## config.mk

```make
export PLATFORM = asap7
export DESIGN_NAME = pixel_issue_sequencer
export DESIGN_NICKNAME = d
export VERILOG_FILES = /design/src/rtl/pixel_issue_sequencer_pkg.sv /design/src/rtl/pixel_issue_sequencer_credit.sv /design/src/rtl/pixel_issue_sequencer.sv
export SDC_FILE = /design/constraint.sdc
export NUM_CORES = 1
export LEC_CHECK = 0
export ABC_AREA = 1
export BUFFER_PORTS_ARGS = -buffer_cell BUFx2_ASAP7_75t_R
export CAP_MARGIN = 30
export CORE_MARGIN = 1
export CORE_UTILIZATION = 60
export CORNER = TC
export CTS_CLUSTER_DIAMETER = 8
export CTS_CLUSTER_SIZE = 28
export DETAILED_ROUTE_END_ITERATION = 6
export PLACE_DENSITY = 0.86
export SYNTH_ARGS = -nofsm -noshare
export SYNTH_HDL_FRONTEND = slang
export SYNTH_SLANG_ARGS = --single-unit
```

## constraint.sdc

```tcl
# times in ps, capacitances in fF
create_clock -name clk -period 985 [get_ports clk]
set_input_delay 98.5 -clock clk [delete_from_list [all_inputs] [get_ports clk]]
set_output_delay 98.5 -clock clk [all_outputs]
set_load 2 [all_outputs]
```

## src/rtl/pixel_issue_sequencer_pkg.sv

```systemverilog
// pixel_issue_sequencer_pkg: shared raster defaults, field widths and the pixel request record
package pixel_issue_sequencer_pkg;
    localparam int H_RES_DEF   = 640;
    localparam int V_RES_DEF   = 480;
    localparam int CREDITS_DEF = 64;
    localparam int X_W         = 10;
    localparam int Y_W         = 9;
    localparam int ID_W        = 19;

    typedef struct packed {
        logic [X_W-1:0]  x;
        logic [Y_W-1:0]  y;
        logic [ID_W-1:0] id;
        logic            last;
    } pixel_req_t;
endpackage

```

## src/rtl/pixel_issue_sequencer_credit.sv

```systemverilog
// pixel_credit_counter: pixel-buffer credit tracker with full/empty flags and sticky overflow error
//   clk, rst (async, active-low) | dec: pixel issued | inc: buffer entry popped
//   full: all credits home | empty: no credit left | err: return seen while full
module pixel_credit_counter #(
    parameter int  CREDITS = 64,
    localparam int CW      = $clog2(CREDITS + 1)
) (
    input  logic clk,
    input  logic rst,
    input  logic dec,
    input  logic inc,
    output logic full,
    output logic empty,
    output logic err
);
    logic [CW-1:0] r_count;
    logic          r_err;

    assign full  = (r_count == CW'(CREDITS));
    assign empty = (r_count == '0);
    assign err   = r_err;

    // A simultaneous issue and return cancel out; a lone return at full is dropped and flagged.
    always_ff @(posedge clk or negedge rst) begin
        if (!rst) begin
            r_count <= CW'(CREDITS);
            r_err   <= 1'b0;
        end else if (inc && !dec) begin
            if (full) r_err <= 1'b1;
            else      r_count <= r_count + 1'b1;
        end else if (dec && !inc && !empty) begin
            r_count <= r_count - 1'b1;
        end
    end
endmodule

```

## src/rtl/pixel_issue_sequencer.sv

```systemverilog
// pixel_issue_sequencer: raster-order pixel request issuer, throttled by pixel-buffer credits
//   clk, rst (async, active-low) | render_frame: frame start pulse
//   pix_ready: raypipe accepts | pb_re: credit return from frame buffer handler
//   pix_valid/pix_x/pix_y/pix_id/pix_last: pixel request | busy, frame_done, credit_err: status
module pixel_issue_sequencer
    import pixel_issue_sequencer_pkg::*;
#(
    parameter int H_RES   = H_RES_DEF,
    parameter int V_RES   = V_RES_DEF,
    parameter int CREDITS = CREDITS_DEF
) (
    input  logic            clk,
    input  logic            rst,
    input  logic            render_frame,
    input  logic            pix_ready,
    input  logic            pb_re,
    output logic            pix_valid,
    output logic [X_W-1:0]  pix_x,
    output logic [Y_W-1:0]  pix_y,
    output logic [ID_W-1:0] pix_id,
    output logic            pix_last,
    output logic            busy,
    output logic            frame_done,
    output logic            credit_err
);
    typedef enum logic [1:0] {IDLE, ISSUE, DRAIN} state_t;

    localparam logic [X_W-1:0] X_MAX = X_W'(H_RES - 1);
    localparam logic [Y_W-1:0] Y_MAX = Y_W'(V_RES - 1);

    state_t          r_state;
    logic [X_W-1:0]  r_x;
    logic [Y_W-1:0]  r_y;
    logic [ID_W-1:0] r_id;
    logic            r_frame_done;
    logic            w_full;
    logic            w_empty;
    logic            w_err;
    logic            w_fire;
    logic            w_last;
    pixel_req_t      w_req;

    assign w_last     = (r_x == X_MAX) && (r_y == Y_MAX);
    assign w_req      = '{x: r_x, y: r_y, id: r_id, last: w_last};
    // Valid only depends on registered state, so a stalled request can never be withdrawn.
    assign pix_valid  = (r_state == ISSUE) && !w_empty;
    assign w_fire     = pix_valid && pix_ready;
    assign pix_x      = w_req.x;
    assign pix_y      = w_req.y;
    assign pix_id     = w_req.id;
    assign pix_last   = w_req.last;
    assign busy       = (r_state != IDLE);
    assign frame_done = r_frame_done;
    assign credit_err = w_err;

    pixel_credit_counter #(.CREDITS(CREDITS)) u_credits (
        .clk   (clk),
        .rst   (rst),
        .dec   (w_fire),
        .inc   (pb_re),
        .full  (w_full),
        .empty (w_empty),
        .err   (w_err)
    );

    always_ff @(posedge clk or negedge rst) begin
        if (!rst) begin
            r_state      <= IDLE;
            r_x          <= '0;
            r_y          <= '0;
            r_id         <= '0;
            r_frame_done <= 1'b0;
        end else begin
            r_frame_done <= 1'b0;
            case (r_state)
                IDLE:  if (render_frame) r_state <= ISSUE;
                ISSUE: if (w_fire) begin
                    r_x  <= (r_x == X_MAX) ? '0 : r_x + 1'b1;
                    r_y  <= w_last ? '0 : (r_x == X_MAX) ? r_y + 1'b1 : r_y;
                    r_id <= w_last ? '0 : r_id + 1'b1;
                    if (w_last) r_state <= DRAIN;
                end
                // The frame is complete only once every issued pixel has been consumed.
                DRAIN: if (w_full) begin
                    r_state      <= IDLE;
                    r_frame_done <= 1'b1;
                end
                default: r_state <= IDLE;
            endcase
        end
    end
endmodule

```

==> metrics.md <==
| Metric | Value |
|---|---|
| Run status | finished clean |
| Count of inserted antenna diode cells | 0 |
| Basic-gate share of the synthesized area counting and, or, nand and nor cells | 29.4% |
| Pin count of the biggest net entering global routing | 50 |
| Half-perimeter wire length of the detailed placement result | around 600 um |
| Start point of the worst hold path | pix_id[3] |
| Clock Tree Root | BUFx2_ASAP7_75t_R |
| Via-to-Cell Ratio | roughly 6.3 |
| Final count of negative-setup-slack endpoints | 0 |
| Area of the die | 114 um^2 |
| Row cnt | 31 |
| Starting density of the core | approximately 63% |
| Commonest cells after routing, fill and taps aside | INVx1_ASAP7_75t_R, BUFx2_ASAP7_75t_R, DFFASRHQNx1_ASAP7_75t_R, TIEHIx1_ASAP7_75t_R, NAND2x1_ASAP7_75t_R |
| GPL Wtd Cong | 0.556 |
| Die height | roughly 11 um |
| Power density of the placed cells | about 4800 nW/um^2 |
| DRC Markers | 0 |
| Min cycle time layout | 412 ps |
| M4 wirelength from detailed routing | 75 um |
| CTS tree | built |
| Critical path startpoint | u_credits.r_count[1] |
| Distinct cell type count after synthesis | 34 |
| Placed cell areas | 52.0 um^2 |
| Latest clock arrival within the worst-skew pair | 56 ps |
| Part of the Yosys area used for sequential elements | 41.0% |
| CP max FO | 16 |
| Startpoint-to-endpoint class of the critical path | flip-flop to flip-flop |
| Clock tree sinks | 49 |
| Avg Cell Area, Syn | 0.136 um^2 |
| Flop-to-flop setup slack | 573 ps |
| Launching element type of the critical path | flip-flop |
| Highest ir drop seen on vdd | 0.00138 V |
| Final Hold Viols | 0 |
| Main combinational cell family by area after synthesis | simple AND/OR/NAND/NOR gates |
| Routed length on M3 | 393 um |
| Slowest stage cell, crit path | DFFASRHQNx1_ASAP7_75t_R |
| Hold_ws | 65.9 ps |
| Total vias in the final route | 3105 |
| Tot Pwr | 0.252 mW |
| RSZ-0062 raised after global routing | no |
| XOR/XNOR Fraction of Synth Area | 7.79% |
| Synthesized-area fraction occupied by ao, oa, aoi and oai cells | approximately an eighth |
| Post-Route Utilization | 72.7% |
| Worst Max-Slew Pin Slew | 224 ps |
| Standby leakage power | between 30 and 40 nW |
| Post-detailed-route wirelength per cell | around 1.6 um |
| Combined buffer and inverter count along the critical path | 2 |
| Count of maximum capacitance violations | 0 |
| Total track usage | 8.89% |
| Drt total wl | 770 um |
| Worst EP required | 1027 ps |
| Register Area | between 15 and 20 um^2 |
| Total setup buffers inserted after CTS | 0 |
| Fraction of layout instances using a drive strength above 1 | 25.9% |
| Delay-heaviest family, CP | simple AND/OR/NAND/NOR gates |
| Total number of H-tree levels | 2 |
| Adder and majority gate portion of the synthesized area | less than 1% |
| Count of warnings emitted by yosys | 1 |
| PortBufs | 47 |
| Max transition margin | 30.1% |
| Worst reg2reg startpoint | u_credits.r_count[1] |
| Final antenna-violating net count | 0 |
| CTS max path bufs | 2 |
| M2 layer wirelength in the final routing | between 200 and 300 um |
| CTS Buf Count | 5 |
| Top-Level Pins | between 40 and 50 |
| Slew Viols, Final | 0 |
| Netlist area before placement | 45.3 um^2 |
| Crit-path max cell delay | 97 ps |
| Cell count after synthesis | 334 |
| Number of flip-flops and latches in the synthesized netlist | 49 |
| Count of nets after finishing | between 400 and 500 |
| Cells resized by post-CTS repair | 0 |
| Final clock period utilization by the worst path | 41.9% |
| Die W | 10.7 um |
| Filler instances | 387 |
| Crit-path cells | NAND2x1 -> NOR2x1 -> AOI21x1 -> NAND2x2 -> INVx3 -> NAND2x2 -> INVx3 -> NAND2x1 -> AND2x2 -> OA21x2 |
| Wire length of the first global-routing pass | 1320 um |
| Max Fclk | 2420 MHz |
| Detailed Route Iter0 Violations | 45 |
| Number of global-route vias before repair | 3017 |
| Arrival time at the worst endpoint | 455 ps |
| Clock transition at the registers of the reported paths | 42 ps |
| Type of destination of the critical path | flip-flop |
| Most common cell after layout, fill and taps aside | INVx1_ASAP7_75t_R |
| Largest clock skew in the final design | 5.73 ps |
| Hold buffers post-CTS | 0 |
| Total area of multi-input combinational cells | 23.0 um^2 |
| Total grt overflow | 0 |
| TNS Setup | 0 ps |
| Number of detailed-route iterations in the first pass | 3 |
| Core outline area | 72.3 um^2 |
| Area Overhead vs Synth | 16.0% |
| Worst min path class | flip-flop to flip-flop |
| Post-route standard cell area excluding fillers | roughly 53 um^2 |
==> logic make-up after synthesis <==
kind of cell | after synthesis
flops | 49
other cells | 1
buf+inv | 73
simple gates | 136
fa+ha+maj | 1
compound gates | 52
xor+xnor | 22
==> state kept, by name (all words and copies together) (netlist names) <==
register,count
frame_done,1
u_credits.err,1
pix_x,10
pix_id,19
u_credits.r_count,7
r_state,2
pix_y,9
==> cell type report <==
cell class,instances,area share (%)
Tie cell,49,4.08
Timing Repair Buffer,47,6.52
Sequential cell,49,35.3
Inverter,67,5.77
Clock buffer,6,1.08
Tap cell,62,3.44
Multi-Input combinational cell,211,43.8
==> stage by stage <==
| stage | setup slack [ps] | instances |
|---|---|---|
| 4_1_cts | 575 | 491 |
| 3_3_place_gp | 586 | 485 |
| 5_1_grt | 557 | 491 |
| 6_report | 573 | 491 |
| 2_1_floorplan | 612 | 382 |
| 3_5_place_dp | 579 | 485 |
==> path summary, 6_finish.rpt <==
kind,endpoint,depth (start not counted)
setup / recovery,pix_id[4],10
hold / removal,pix_id[3],1
setup reg to reg,pix_id[4],10
hold reg to reg,pix_id[3],1
max in group asynchronous,u_credits.r_count[6],1
min in group asynchronous,u_credits.r_count[1],1
==> report_power, final <==
part	total (mW)	switching [mW]	internal (mW)
Sequential	0.0907	0.0181	0.0726
Combinational	0.134	0.0748	0.0591
Clock	0.0271	0.0176	0.00948
Total	0.252	0.111	0.141
==> cells in the mapped netlist, drive strengths merged <==
| library cell | instances | area [um^2] |
|---|---|---|
| AO21 | 15 | 1.31 |
| BUF | 6 | 0.642 |
| NAND2 | 42 | 3.97 |
| AOI21 | 8 | 0.933 |
| AOI211 | 5 | 0.875 |
| AND4 | 3 | 0.306 |
| OR4 | 4 | 0.408 |
| OR5 | 1 | 0.117 |
| OA211 | 2 | 0.233 |
| NOR3 | 6 | 0.962 |
| AND3 | 18 | 1.57 |
| OR2 | 2 | 0.175 |
| AND5 | 2 | 0.233 |
| TIEHI | 1 | 0.0437 |
| AND2 | 13 | 1.20 |
| XNOR2 | 1 | 0.160 |
| XOR2 | 21 | 3.37 |
| NAND3 | 3 | 0.481 |
| INV | 67 | 3.03 |
| OAI22 | 2 | 0.292 |
| NOR2 | 36 | 3.38 |
| OA21 | 5 | 0.510 |
| OR3 | 6 | 0.525 |
| OA22 | 1 | 0.146 |
| OAI21 | 14 | 1.63 |
| DFFASRHQN | 49 | 18.6 |
| FA | 1 | 0.204 |
==> metal layers <==
layer	GRT usage, %	up-vias	share of wire, %
M1	-	1184	-
M5	2.66	0	3.6
M3	18.5	181	51
M6	0	0	0
M7	0	-	0
M4	2.42	36	9.7
M2	19.8	1704	35
(Power assumes the default switching activity.)
